$ cat src/rtl/exec_sequencer.sv
// exec_sequencer
// Multi-cycle instruction sequencer for the 8-bit execute stage. It fetches
// 16-bit instruction words, holds them in the instruction register (IR), and
// splits them into execute-stage control fields. It also gates the execute
// enable, issues register/memory write strobes, latches the ALU flags and
// resolves jump/branch/halt by owning the 6-bit PC.
//
// Build option:
//   EXEC_SEQ_SINGLE_STEP_EN - adds a 'step' input and a PAUSE state that is
//                             entered after every writeback. The sequencer
//                             leaves PAUSE on a cycle with step=1.
//
// Instruction cycle: FETCH (waits for instr_valid) -> DECODE -> EXEC (1 cycle,
// or MULDIV_LAT cycles for mul/div) -> WB -> FETCH. Opcode 11111 halts the
// sequencer in DECODE, and only reset leaves HALTED.
//
// Every strobe and status output is a register. Each one is loaded on the
// edge that enters the state it belongs to, so it is glitch-free and reflects
// the current state.

module exec_sequencer #(
    parameter int         MULDIV_LAT = 2,     // EXEC dwell for mul/div, legal range 1..7
    parameter logic [5:0] PC_RESET   = 6'd0   // PC value loaded on reset
) (
    input  logic        clk,
    input  logic        reset,
    input  logic        start,
`ifdef EXEC_SEQ_SINGLE_STEP_EN
    input  logic        step,
`endif
    output logic        instr_req,
    output logic [5:0]  instr_addr,
    input  logic        instr_valid,
    input  logic [15:0] instr_data,
    output logic [4:0]  opcode,
    output logic        am,
    output logic [2:0]  rd,
    output logic [2:0]  rs1,
    output logic [2:0]  rs2,
    output logic [2:0]  s_r_amount,
    output logic [3:0]  mem_addr,
    output logic        exec_enable,
    output logic        reg_we,
    output logic        reg_we_wide,
    output logic        mem_we,
    input  logic        zero_in,
    input  logic        carry_in,
    input  logic        parity_in,
    output logic        z_flag,
    output logic        c_flag,
    output logic        p_flag,
    output logic [5:0]  pc,
    output logic        busy,
    output logic        halted
);

    // ------------------------------------------------------------------
    // Opcodes that the sequencer itself needs to recognise
    // ------------------------------------------------------------------
    localparam logic [4:0] OP_MUL   = 5'b00011;
    localparam logic [4:0] OP_DIV   = 5'b00100;
    localparam logic [4:0] OP_STORE = 5'b01100;
    localparam logic [4:0] OP_JUMP  = 5'b01101;
    localparam logic [4:0] OP_BZ    = 5'b01110;
    localparam logic [4:0] OP_BC    = 5'b10110;
    localparam logic [4:0] OP_BP    = 5'b10111;
    localparam logic [4:0] OP_BNZ   = 5'b11000;
    localparam logic [4:0] OP_CMP   = 5'b11001;
    localparam logic [4:0] OP_HALT  = 5'b11111;

    // Final EXEC count value for mul/div. Only the range 1..7 is legal, so
    // the value always fits the 3-bit dwell counter.
    localparam logic [2:0] MULDIV_LAST = 3'(MULDIV_LAT - 1);

    typedef enum logic [2:0] {
        S_IDLE    = 3'd0,
        S_FETCH   = 3'd1,
        S_DECODE  = 3'd2,
        S_EXEC    = 3'd3,
        S_WB      = 3'd4,
        S_HALTED  = 3'd5
`ifdef EXEC_SEQ_SINGLE_STEP_EN
        ,S_PAUSE  = 3'd6
`endif
    } state_t;

    state_t      state;
    logic [15:0] ir;          // instruction register
    logic [2:0]  exec_cnt;    // EXEC dwell counter, cleared on entry to EXEC

    // Decoded properties of the instruction that is held in IR
    logic [4:0]  op;
    logic        is_muldiv;
    logic        upd_zp;      // last EXEC cycle latches z and p
    logic        upd_c;       // last EXEC cycle latches c
    logic        wr_reg;      // WB writes result[7:0] to rd
    logic        wr_mem;      // WB stores to mem_addr
    logic        take_pc;     // WB loads pc from IR[5:0]
    logic        exec_last;   // this is the final EXEC cycle

    // ------------------------------------------------------------------
    // Field outputs come straight from IR. rs2 and s_r_amount share IR[3:1]
    // because the opcode decides which meaning applies.
    // ------------------------------------------------------------------
    assign op         = ir[15:11];
    assign opcode     = ir[15:11];
    assign am         = ir[10];
    assign rd         = ir[9:7];
    assign rs1        = ir[6:4];
    assign rs2        = ir[3:1];
    assign s_r_amount = ir[3:1];
    assign mem_addr   = ir[3:0];
    assign instr_addr = pc;

    // Classify the IR opcode: flag update, write target and PC redirect.
    always_comb begin
        // NOTE: give every always_comb output a value before any branch, so
        // that no path holds a stale value and no latch is inferred.
        is_muldiv = 1'b0;
        upd_zp    = 1'b0;
        upd_c     = 1'b0;
        wr_reg    = 1'b0;
        wr_mem    = 1'b0;
        take_pc   = 1'b0;

        is_muldiv = (op == OP_MUL) || (op == OP_DIV);
        upd_zp    = (op inside {[5'b00001:5'b01010], [5'b10000:5'b10101], OP_CMP});
        upd_c     = (op inside {5'b00001, 5'b00010, 5'b00101, 5'b00110,
                                [5'b10000:5'b10011]});
        wr_reg    = (op inside {[5'b00000:5'b01011], [5'b10000:5'b10101]});
        wr_mem    = (op == OP_STORE);

        // A branch tests the flags as they stand at WB. The flags are
        // already updated by this instruction's EXEC when it updates them.
        case (op)
            OP_JUMP: take_pc = 1'b1;
            OP_BZ:   take_pc = z_flag;
            OP_BC:   take_pc = c_flag;
            OP_BP:   take_pc = p_flag;
            OP_BNZ:  take_pc = !z_flag;
            default: take_pc = 1'b0;
        endcase
    end

    // EXEC lasts one cycle, or MULDIV_LAT cycles for mul/div.
    assign exec_last = is_muldiv ? (exec_cnt == MULDIV_LAST) : (exec_cnt == 3'd0);

    // Sequencer FSM: state, PC, IR, flags and all registered strobes/status.
    always_ff @(posedge clk) begin
        if (reset) begin
            // Synchronous reset from any state. An instruction that is in
            // flight is dropped, and no strobe fires on the following cycle.
            state       <= S_IDLE;
            pc          <= PC_RESET;
            ir          <= 16'h0000;
            exec_cnt    <= 3'd0;
            instr_req   <= 1'b0;
            exec_enable <= 1'b0;
            reg_we      <= 1'b0;
            reg_we_wide <= 1'b0;
            mem_we      <= 1'b0;
            z_flag      <= 1'b0;
            c_flag      <= 1'b0;
            p_flag      <= 1'b0;
            busy        <= 1'b0;
            halted      <= 1'b0;
        end else begin
            // NOTE: non-blocking assignments throughout. Every register here
            // sees the pre-edge values of the others, whatever the order of
            // the statements below.
            // Strobes are single-state pulses. They drop by default, and the
            // transition into a state re-asserts the strobes that state owns.
            instr_req   <= 1'b0;
            exec_enable <= 1'b0;
            reg_we      <= 1'b0;
            reg_we_wide <= 1'b0;
            mem_we      <= 1'b0;

            case (state)
                S_IDLE: begin
                    if (start) begin
                        state     <= S_FETCH;
                        instr_req <= 1'b1;
                        busy      <= 1'b1;
                    end
                end

                S_FETCH: begin
                    if (instr_valid) begin
                        ir    <= instr_data;
                        pc    <= pc + 6'd1;          // 63 wraps to 0
                        state <= S_DECODE;
                    end else begin
                        instr_req <= 1'b1;           // hold the request
                    end
                end

                S_DECODE: begin
                    if (op == OP_HALT) begin
                        state  <= S_HALTED;
                        busy   <= 1'b0;
                        halted <= 1'b1;
                    end else begin
                        state       <= S_EXEC;
                        exec_cnt    <= 3'd0;
                        exec_enable <= 1'b1;
                    end
                end

                S_EXEC: begin
                    if (exec_last) begin
                        if (upd_zp) begin
                            z_flag <= zero_in;
                            p_flag <= parity_in;
                        end
                        if (upd_c) begin
                            c_flag <= carry_in;
                        end
                        state       <= S_WB;
                        reg_we      <= wr_reg;
                        reg_we_wide <= is_muldiv;
                        mem_we      <= wr_mem;
                    end else begin
                        exec_cnt    <= exec_cnt + 3'd1;
                        exec_enable <= 1'b1;
                    end
                end

                S_WB: begin
                    if (take_pc) begin
                        pc <= ir[5:0];
                    end
`ifdef EXEC_SEQ_SINGLE_STEP_EN
                    state <= S_PAUSE;
`else
                    state     <= S_FETCH;
                    instr_req <= 1'b1;
`endif
                end

`ifdef EXEC_SEQ_SINGLE_STEP_EN
                S_PAUSE: begin
                    if (step) begin
                        state     <= S_FETCH;
                        instr_req <= 1'b1;
                    end
                end
`endif

                S_HALTED: begin
                    // Only reset leaves HALTED.
                end

                default: begin
                    state  <= S_IDLE;
                    busy   <= 1'b0;
                    halted <= 1'b0;
                end
            endcase
        end
    end

endmodule

$ cat config.mk
export PLATFORM = ihp-sg13g2
export DESIGN_NAME = exec_sequencer
export DESIGN_NICKNAME = d
export VERILOG_FILES = /design/src/rtl/exec_sequencer.sv
export SDC_FILE = /design/constraint.sdc
export NUM_CORES = 1
export LEC_CHECK = 0
export ABC_AREA = 1
export BUFFER_PORTS_ARGS = -buffer_cell sg13g2_buf_4
export CAP_MARGIN = 20
export CORE_UTILIZATION = 48
export CTS_BUF_LIST = sg13g2_buf_8 sg13g2_buf_16
export DETAILED_ROUTE_END_ITERATION = 6
export GPL_TIMING_DRIVEN = 0
export PLACE_DENSITY = 0.78
export RECOVER_POWER = 25
export SETUP_SLACK_MARGIN = 0.05
export SYNTH_ARGS = -nofsm -noshare
export SYNTH_HDL_FRONTEND = slang
export SYNTH_SLANG_ARGS = --single-unit
$ cat constraint.sdc
create_clock -name clk -period 1.1 [get_ports clk]
set_input_delay 0 -clock clk [delete_from_list [all_inputs] [get_ports clk]]
set_output_delay 0 -clock clk [all_outputs]
set_load 0.05 [all_outputs]
# Word level (Yosys, flattened, before mapping)
# Index checks and enable logic that the tools add are counted.
# word_totals
regBits	38
input_bits	23
output_inout_bits	44
# op_classes
addsub	2
n_lt_le_gt_ge	7
n_eq_ne	27
mux	24
bitwise_logic	5
reduce_logical	24
# op_table
operator	n
$eq A5 B5 Y1 const B	5
$mux W3	6
$pmux W3 S6	1
$eq A5 B3 Y1 const B	3
$eq A5 B4 Y1 const B	3
$reduce_and A3 Y1	5
$ne A2 B2 Y1 const B	7
$mux W6	2
$pmux W6 S2	1
$eq A5 B2 Y1 const B	2
$ge A5 B1 Y1 const B	2
$le A5 B4 Y1 const B	2
$le A5 B5 Y1 const B	2
$mux W1	8
$add A6 B1 Y6 const B	1
$eq A3 B1 Y1 const B	2
$eq A3 B2 Y1 const B	2
$eq A3 B3 Y1 const B	2
$logic_not A3 Y1	2
$pmux W1 S3	2
$pmux W3 S2	1
$reduce_bool A2 Y1	3
$eq A5 B1 Y1 const B	1
$ge A5 B5 Y1 const B	1
other kinds (14)	23

# Logic depth before layout (Yosys ltp)
# Gate-level depths: netlist (run 1).
# depth
depth_word	5
depth_mapped	12
depth_no_buf	12

# Least setup slack after synthesis (run 1)
# Ideal clock, no wire load.
# synth_path
path_kind	reg-to-reg
startpoint	reg ir[13]
endpoint	reg pc[2] (netlist: instr_addr[2])
setup_time_ns	0.126
arrival_ns	1.079
required_time_ns	0.974
setup_slack_ns	-0.105
path_stages_with_launch	10
period_less_slack_ns	1.205
path_cell_list	dfrbpq_1 nand2_1 inv_1 a21oi_1 nor3_2 nand2_1 nand2_2 buf_8 nor2_1 nor3_2
# synth_between
elab_chain_cells	4
word_cells_on_any_way	8
# synth_rtl
element	line	source
from (decl)	88	logic [15:0] ir;
from (signal assigned)	190	ir <= instr_data;
$eq A5 B5 Y1 or $eq A5 B4 Y1 (tied branches)	135	case (op)
$pmux W1 S5 (*)	135	
$ne A2 B2 Y1 (no source line) (*)	--	
$reduce_and A3 Y1 (no source line) (*)	--	
to (signal assigned)	191	pc <= pc + 6'd1;
to (signal assigned)	231	pc <= ir[5:0];
to (decl)	52	output logic [5:0] pc,
# Mark *: on every way between the ends. The rest lies on a longest branch, timed or not.
# A chain may end at the register's enable or synchronous reset.

# Worst setup path in the final report (run 1)
# layout_path
startpoint	reg ir[11]
endpoint	reg state[2]
# layout_between
elab_chain_cells	5
word_cells_on_any_way	9
# layout_rtl
element	line	source
$eq A5 B2 Y1 or $eq A5 B3 Y1 (tied branches)	126	is_muldiv = (op == OP_MUL) || (op == OP_DIV);
$logic_or A1 B1 Y1	126	
$mux W1	146	assign exec_last = is_muldiv ? (exec_cnt == MULDIV_LAST) : (exec_cnt == 3'd0);
$ne A2 B2 Y1 (no source line)	--	
$reduce_and A4 Y1 (no source line)	--	
to (signal assigned)	153	state <= S_IDLE;
to (signal assigned)	182	state <= S_FETCH;
to (signal assigned)	192	state <= S_DECODE;
to (decl)	87	state_t state;
# Parallel ways exist; a longest one is shown, timed or not.

==> out/metrics.cfg, run 1 <==
[route]
vias=2342
wl_per_cell_um=20.8
detailroute.wirelength.metal4_um=385
metal3_routed_wl_um=3840
wl_metal2_um=5310
drcViolationCount=0
detail-route-antenna-nets=0
detailedRoute.firstIterationViolations=152
drt_pass1_iterations=4
route.final.wire_length_um=9550
vias_per_cell=5.09

[global_routing]
grt.total_usage=0.0818
grt_pass1_vias=2237
grt_pass1_wl_um=14200
antenna_found_initial=0
grt_remaining_overflow=0
grt_max_degree=9

[worst_setup_path]
timing.critical_path.required_ns=1.15
critPathSlowestCell=sg13g2_dfrbpq_2
cpMostUsedCell=sg13g2_nand2_2
crit_path_start_kind=flip-flop
worstPathArrival_ns=1.19
reg2reg_depth=11
cpPeakStageDelay_ns=0.23
critical_path_peak_fanout=7
cp-end-kind=flip-flop
critical_path_class=reg -> reg
worstPathCellList=nand2_2, inv_2, nand2_2, nand2_2, nand2_2, nand2_2, nand3_1, nand2_2, nand2_2, nand2_2, nor2b_2

[power]
cellPowerDensity_mw_per_mm2=774
vdd_drop_max_uv=8540
cellLeakagePower_nw=167

[timing]
setup_viol_count_final=13
timing.final.max_slew_violations=0
hold_ws_ns=0.0343
grt_setup_unrepaired=yes
layout_worst_path_cycle_share=1.04
clock.fmax_ghz=0.872
fanout_violations=0
clock-skew-final_ns=0.00299
final_period_minus_worst_setup_slack_ns=1.15
worst_slack_ns=-0.0474
maxSlewHeadroom=0.905
hold_viol=0
timing_worst_slew_pin_value_ns=0.238

[yosys]
synth_top_cell_area_share=0.472
synth_top_cells_by_count=sg13g2_dfrbpq_1, sg13g2_nand2_1, sg13g2_inv_1
synth_top_cell_by_area=sg13g2_dfrbpq_1
dominant_cells_by_area_after_synthesis=sg13g2_dfrbpq_1, sg13g2_a21oi_1, sg13g2_nand2_1
synth_sequential_area_ratio=0.472
synth-warning-count=1
postSynthRegisterBits=38
post_synth_inst_count=286
synthesis.area_mm2=0.00395
post_synthesis_cell_type_count=24
dominantRegCellSynth=sg13g2_dfrbpq_1
postSynthAreaPerCell_um2=13.8

[finish]
post_route_cells_drive_above_1_share=0.296
nFillCells=360
areaGrowthSynthToFinish_pct=50.1
antenna_cells_inserted=0
final_net_count=479
layout.cells.non_filler=460

[clock_network]
clock_tree.root_cell=sg13g2_buf_8
htreeDepth=3
cts_tree=built
clock_pin_slew_reported_for_the_worst_setup_and_hold_paths_after_clock_tree_synthesis_ns=0.03
clock_latency_ns=0.17
cts_made_buffers=9
cts_sinks=38
clock_tree.buffer_depth=2

[floorplan]
die_x_extent_um=126
floorplan.tapcells=0
chipHeight_um=126
initial_utilization=0.503
core_mm2=0.00785
row_count=23
die-area_mm2=0.0158
io_pins=67

[placement]
weighted_congestion_at_the_end_of_routability_driven_global_placement=0.490
place.detailed.hpwl_um=6720
dp.cells=397
dp_worst_setup_slack_ns=-0.261
place.port_buffers=66

[min_path]
min_path_cells=3
worstHoldPathType=in -> reg

[run_status]
violations=setup timing
outcome=finished with violations

[run]
timing.max_cap.violations=0

## path summary, 6_finish.rpt
kind	slack, ns	startpoint	to
max	-0.05	ir[11]	state[2]
min	0.03	instr_data[0]	ir[0]
max reg2reg	-0.05	ir[11]	state[2]
min reg2reg	0.29	busy	busy
## logic make-up (layout without fill, tap and decap cells)
group	count (synthesis)	after routing	synth area share
compound gates	61	61	0.142
flops	38	38	0.472
xor+xnor	3	3	0.0110
buf+inv	60	197	0.101
simple gates	123	123	0.273
other cells	1	38	0.00184
## routing by layer
metal,track usage,vias up,part of all wire
Metal4,0.00151,4,0.040
Metal3,0.120,76,0.40
Metal2,0.218,1022,0.56
Metal5,0,-,0.00063
Metal1,-,1240,-
## cell type report
cell class,instances,area (um^2),share of cell area
tie,38,276,0.0465
clock inverter,6,32.7,0.00551
sequential,38,1880,0.317
timing repair buffer,122,1340,0.226
inverter,41,259,0.0438
multi-input combinational,187,1760,0.296
buffer,19,172,0.0291
clock buffer,9,212,0.0358
## sequential cells by signal, summed over array words and instances, names as in the netlist
| register | flops |
|---|---|
| mem_we | 1 |
| reg_we | 1 |
| p_flag | 1 |
| exec_cnt | 3 |
| instr_req | 1 |
| state | 3 |
| instr_addr | 6 |
| z_flag | 1 |
| halted | 1 |
| ir | 16 |
| c_flag | 1 |
| exec_enable | 1 |
| busy | 1 |
| reg_we_wide | 1 |
## stage by stage
| stage | instance area (um^2) | TNS, ns | util | power, mW |
|---|---|---|---|---|
| after floorplan | 4230 | 0 | - | 3.00 |
| after global placement | 5190 | 0 | 0.661 | 3.38 |
| after detailed placement | 5250 | -2.69 | 0.669 | 3.42 |
| after CTS | 5850 | 0 | 0.745 | 4.56 |
| after global routing | 5930 | -1.74 | 0.755 | 4.79 |
| final | 5930 | -0.306 | 0.755 | 4.59 |
## report_power, final
group	switching, mW	total [mW]	internal, mW
Combinational	0.819	1.36	0.542
Sequential	0.108	2.22	2.11
Clock	0.393	1.01	0.617
Total	1.32	4.59	3.27
## layout by cell type (no fill, tap or decap), drive strengths merged
cell,synthesis,routed
nand3b,1,1
a22oi,3,3
buf,19,148
tiehi,1,38
o21ai,26,26
inv,41,47
dfrbpq,38,38
xor2,2,2
nand2b,3,3
and2,1,1
nor3,5,5
nand3,20,20
a21oi,32,32
xnor2,1,1
dlygate4sd3,0,2
nor2,30,30
nor2b,13,13
nand2,50,50
## worst max-delay path: cells and delay by family (launching register included)
kind | cells | cell delay, ns
buffers and inverters | 1 | 0.06
DFF | 1 | 0.23
and+or+nand+nor | 10 | 0.73
## timing repair
item / CTS / global route
hold buffers: 2 / 0
cloned: 0 / 0
pin swaps: 11 / 20
hold endpoints to repair: 2 / 0
setup endpoints to repair: 32 / 34
setup buffers: 31 / 20
gates resized for setup: 26 / 19
No activity file was read; power rests on OpenSTA's default activity.
==> run 2, diff against run 1 <==
--- a/config.mk
+++ b/config.mk
@@ -12,7 +12,7 @@
 export CTS_BUF_LIST = sg13g2_buf_8 sg13g2_buf_16
 export DETAILED_ROUTE_END_ITERATION = 6
 export GPL_TIMING_DRIVEN = 0
-export PLACE_DENSITY = 0.78
+export PLACE_DENSITY = 0.8
 export RECOVER_POWER = 25
 export SETUP_SLACK_MARGIN = 0.05
 export SYNTH_ARGS = -nofsm -noshare
==> out/metrics.cfg, run 2 (synthesis gave the netlist of run 1 again) <==
[worst_setup_path]
worstPathArrival_ns=1.17
regToRegStartpoint=ir[13]
cp-end-kind=flip-flop
crit_path_start_kind=flip-flop
critical_path.reg2reg.endpoint=instr_addr[5]
first_element_of_the_critical_path=ir[13]
critical_path_class=reg -> reg
setup.reg_to_reg.worst_slack_ns=-0.02
timing.critical_path.required_ns=1.16
crit_end=instr_addr[5]
critical_path_peak_fanout=5
reg2reg_depth=11

[clock_network]
clock_latency_ns=0.17
clock_tree.buffer_depth=2
htreeDepth=3
clock_tree.root_cell=sg13g2_buf_8
clock_pin_slew_reported_for_the_worst_setup_and_hold_paths_after_clock_tree_synthesis_ns=0.03
cts_tree=built
cts_made_buffers=9
cts_sinks=38

[floorplan]
die_x_extent_um=126
die-area_mm2=0.0158
core_mm2=0.00785
initial_utilization=0.503
row_count=23
chipHeight_um=126
floorplan.tapcells=0
io_pins=67

[global_routing]
grt_pass1_vias=2161
antenna_found_initial=0
grt_pass1_wl_um=14300
grt_remaining_overflow=0
grt_max_degree=9
grt.total_usage=0.0822

[route]
drt_pass1_iterations=4
wl_per_cell_um=21.5
detail-route-antenna-nets=0
route.final.wire_length_um=9670
vias=2306
detailedRoute.firstIterationViolations=165
drcViolationCount=0
vias_per_cell=5.12

[finish]
number_of_flip_flops_under_the_largest_register_name=16
layout_commonest_cell=sg13g2_buf_1
largest-register=ir
nFillCells=354
final_net_count=468
register_area_mm2=0.00188
final_core_util=0.754
layout_common_cells=sg13g2_buf_1, sg13g2_buf_4, sg13g2_inv_1, sg13g2_tiehi, sg13g2_nand2_1
post_route_cells_drive_above_1_share=0.324
areaGrowthSynthToFinish_pct=49.8
multi_input_comb_area_mm2=0.00177
antenna_cells_inserted=0
final_area_mm2=0.00591

[timing]
grt_setup_unrepaired=yes
worst_slack_ns=-0.0153
clock-skew-final_ns=0.00551
fanout_violations=0
hold_ws_ns=0.0265
clock.fmax_ghz=0.897
hold_viol=0
final.setup.tns_ns=-0.0321
setup_viol_count_final=5
layout_worst_path_cycle_share=1.01
timing_worst_slew_pin_value_ns=0.235
timing.final.max_slew_violations=0
maxSlewHeadroom=0.906
final_period_minus_worst_setup_slack_ns=1.12

[placement]
place.detailed.hpwl_um=6860
dp_worst_setup_slack_ns=-0.254
cell_area_after_placement_mm2=0.00525
weighted_congestion_at_the_end_of_routability_driven_global_placement=0.493
place.port_buffers=66

[run_status]
violations=setup timing
outcome=finished with violations

[min_path]
worstHoldPathType=in -> reg

[power]
cellPowerDensity_mw_per_mm2=777
vdd_drop_max_uv=8010
cellLeakagePower_nw=169

[run]
timing.max_cap.violations=0

-- run 2: layer usage --
layer	GRT usage	part of all wire	routed length [um]
Metal3	0.116	0.38	3690
Metal2	0.228	0.58	5640
Metal5	0	0.00031	3
Metal4	0	0.034	333
-- run 2: worst min path at each step --
stage                  start            end  depth (start not counted)
3_3_place_gp           reset  instr_addr[2]                          2
3_5_place_dp           reset  instr_addr[2]                          2
5_1_grt        instr_data[4]          ir[4]                          3
2_1_floorplan          reset    exec_enable                          1
6_report       instr_data[4]          ir[4]                          3
4_1_cts                reset  instr_addr[2]                          2
-- run 2: area by class of cell --
type / count / share of cell area
inverters: 41 / 0.0433
multi-input cells: 187 / 0.300
clock buffers: 9 / 0.0359
plain buffers: 19 / 0.0288
repair buffers: 111 / 0.221
clock inverters: 7 / 0.00644
tie cells: 38 / 0.0466
flip-flops and latches: 38 / 0.318
-- run 2: worst max-delay path, stage by stage (launching register included) --
cell	delay, ns
sg13g2_dfrbpq_2	0.23
sg13g2_buf_2	0.10
sg13g2_nand2_2	0.06
sg13g2_inv_2	0.05
sg13g2_a21oi_2	0.06
sg13g2_nor3_2	0.11
sg13g2_nand2_2	0.07
sg13g2_buf_2	0.09
sg13g2_buf_2	0.07
sg13g2_buf_1	0.06
sg13g2_a22oi_1	0.08
sg13g2_nor2_1	0.04
-- run 2: repair_timing --
action                                  in CTS  in global routing
pin swaps                                   11                 14
endpoints found under the setup margin      31                 32
setup buffers                               28                  7
gates resized for setup                     24                 28
cloned                                       0                  0
hold endpoints to repair                     2                  1
-- run 2: stage by stage --
stage / std cells / power [mW]
2_1_floorplan: 323 / 3.00
3_3_place_gp: 389 / 3.38
3_5_place_dp: 397 / 3.42
4_1_cts: 441 / 4.53
5_1_grt: 450 / 4.79
6_report: 450 / 4.59
-- run 2: power breakdown --
part	switching, mW	internal (mW)
Clock	0.398	0.620
Combinational	0.814	0.539
Sequential	0.112	2.11
Total	1.32	3.27
==> run 3, diff against run 2 <==
--- a/config.mk
+++ b/config.mk
@@ -14,7 +14,6 @@
 export GPL_TIMING_DRIVEN = 0
 export PLACE_DENSITY = 0.8
 export RECOVER_POWER = 25
-export SETUP_SLACK_MARGIN = 0.05
 export SYNTH_ARGS = -nofsm -noshare
 export SYNTH_HDL_FRONTEND = slang
 export SYNTH_SLANG_ARGS = --single-unit
==> out/metrics.cfg, run 3 (synthesis gave the netlist of run 1 again) <==
[power]
net-switching-power_mw=1.31
cellLeakagePower_nw=169
power.share.sequential=0.489
power.combinational.fraction=0.291
vdd_drop_max_uv=7810
power.clock.fraction=0.220
cellPowerDensity_mw_per_mm2=783
p_int_mw=3.25
p_total_mw=4.56
swShare=0.288

[floorplan]
die_x_extent_um=126
initial_utilization=0.503
die-area_mm2=0.0158
chipHeight_um=126
io_pins=67
floorplan.tapcells=0
row_count=23
core_mm2=0.00785

[finish]
layout_common_cells=sg13g2_buf_1, sg13g2_buf_4, sg13g2_tiehi
layout.cells.non_filler=444
largest-register=ir
final_core_util=0.742
final_area_mm2=0.00582
number_of_flip_flops_under_the_largest_register_name=16
post_route_cells_drive_above_1_share=0.313
antenna_cells_inserted=0
final_net_count=463
areaGrowthSynthToFinish_pct=47.4
layout_commonest_cell=sg13g2_buf_1

[route]
route.final.wire_length_um=9810
vias=2307
detail-route-antenna-nets=0
vias_per_cell=5.20
detailedRoute.firstIterationViolations=256
drcViolationCount=0
drt_pass1_iterations=4
wl_per_cell_um=22.1

[clock_network]
cts_tree=built
clock_pin_slew_reported_for_the_worst_setup_and_hold_paths_after_clock_tree_synthesis_ns=0.03
clock_tree.root_cell=sg13g2_buf_8
htreeDepth=3
clock_latency_ns=0.17
clock_tree.buffer_depth=2
cts_made_buffers=9
holdBufCountCts=0
cts_sinks=38

[timing]
final.setup.tns_ns=-0.473
timing_worst_slew_pin_value_ns=0.247
timing.final.max_slew_violations=0
setup_viol_count_final=18
hold_viol=0
worst_slack_ns=-0.0535
clock.fmax_ghz=0.867
final_period_minus_worst_setup_slack_ns=1.15
clock-skew-final_ns=0.00318
hold_ws_ns=0.0105
layout_worst_path_cycle_share=1.05
fanout_violations=0
grt_setup_unrepaired=yes
maxSlewHeadroom=0.902

[worst_setup_path]
reg2reg_depth=11
critical_path_peak_fanout=5
critical_path_class=reg -> reg
worstPathArrival_ns=1.19
cp-end-kind=flip-flop
crit_path_start_kind=flip-flop
timing.critical_path.required_ns=1.13

[global_routing]
antenna_found_initial=0
grt.total_usage=0.0788
grt_max_degree=9
grt_pass1_wl_um=13800
grt_remaining_overflow=0
grt_pass1_vias=2123

[placement]
dp.cells=397
dp_worst_setup_slack_ns=-0.254
weighted_congestion_at_the_end_of_routability_driven_global_placement=0.495
place.detailed.hpwl_um=6890
place.port_buffers=66
cell_area_after_placement_mm2=0.00525

[min_path]
worstHoldPathType=in -> reg
min_path_cells=2

[run_status]
outcome=finished with violations
violations=setup timing

[run]
timing.max_cap.violations=0

## run 3: changes by cell type in the layout (fill, tap and decap cells not counted), moves of 2 or more
| cell | delta |
|---|---|
| sg13g2_nor2_2 | -6 |
| sg13g2_dlygate4sd3_1 | -3 |
| sg13g2_nor2_1 | +6 |
| sg13g2_buf_2 | -3 |
| sg13g2_inv_2 | +2 |
| sg13g2_inv_4 | -2 |
## run 3: power groups by stage
stage	clock, mW	combinational (mW)	sequential, mW
2_1_floorplan	0	0.589	2.41
3_5_place_dp	0	1.18	2.24
4_1_cts	1.02	1.23	2.23
5_1_grt	1.08	1.42	2.24
3_3_place_gp	0	1.15	2.23
6_report	1.00	1.32	2.23
## run 3: worst max-delay path, stage by stage (launching register included)
cell	delay, ns
sg13g2_dfrbpq_2	0.21
sg13g2_buf_1	0.08
sg13g2_nor2_2	0.07
sg13g2_nand2_2	0.07
sg13g2_nand2_2	0.04
sg13g2_nand2_2	0.05
sg13g2_nand2_2	0.04
sg13g2_inv_2	0.03
sg13g2_nor3_2	0.13
sg13g2_buf_2	0.12
sg13g2_nand2_2	0.08
sg13g2_nor3_2	0.09
## run 3: timing repair
| action | in CTS | in global routing |
|---|---|---|
| pin swaps | 2 | 19 |
| resized for setup | 14 | 25 |
| setup endpoints to repair | 27 | 30 |
| setup buffers | 9 | 24 |
| hold endpoints to repair | 0 | 0 |
## run 3: layout make-up
cell class | instances | area [um^2]
Tie cell | 38 | 276
Inverter | 41 | 249
Sequential cell | 38 | 1880
Multi-Input combinational cell | 187 | 1760
Buffer | 19 | 156
Timing Repair Buffer | 106 | 1250
Clock buffer | 9 | 212
Fill cell | 369 | 2030
Clock inverter | 6 | 32.7
## run 3: final timing paths
path	startpoint	slack (ns)	to
setup / recovery	ir[14]	-0.05	mem_we
setup reg to reg	ir[14]	-0.05	mem_we
hold / removal	reset	0.01	exec_enable
hold reg to reg	ir[10]	0.29	ir[10]
## run 3: layer usage
layer	track usage	wire, um
Metal2	0.216	5350
Metal3	0.112	3760
Metal4	0	694
Metal5	0	0
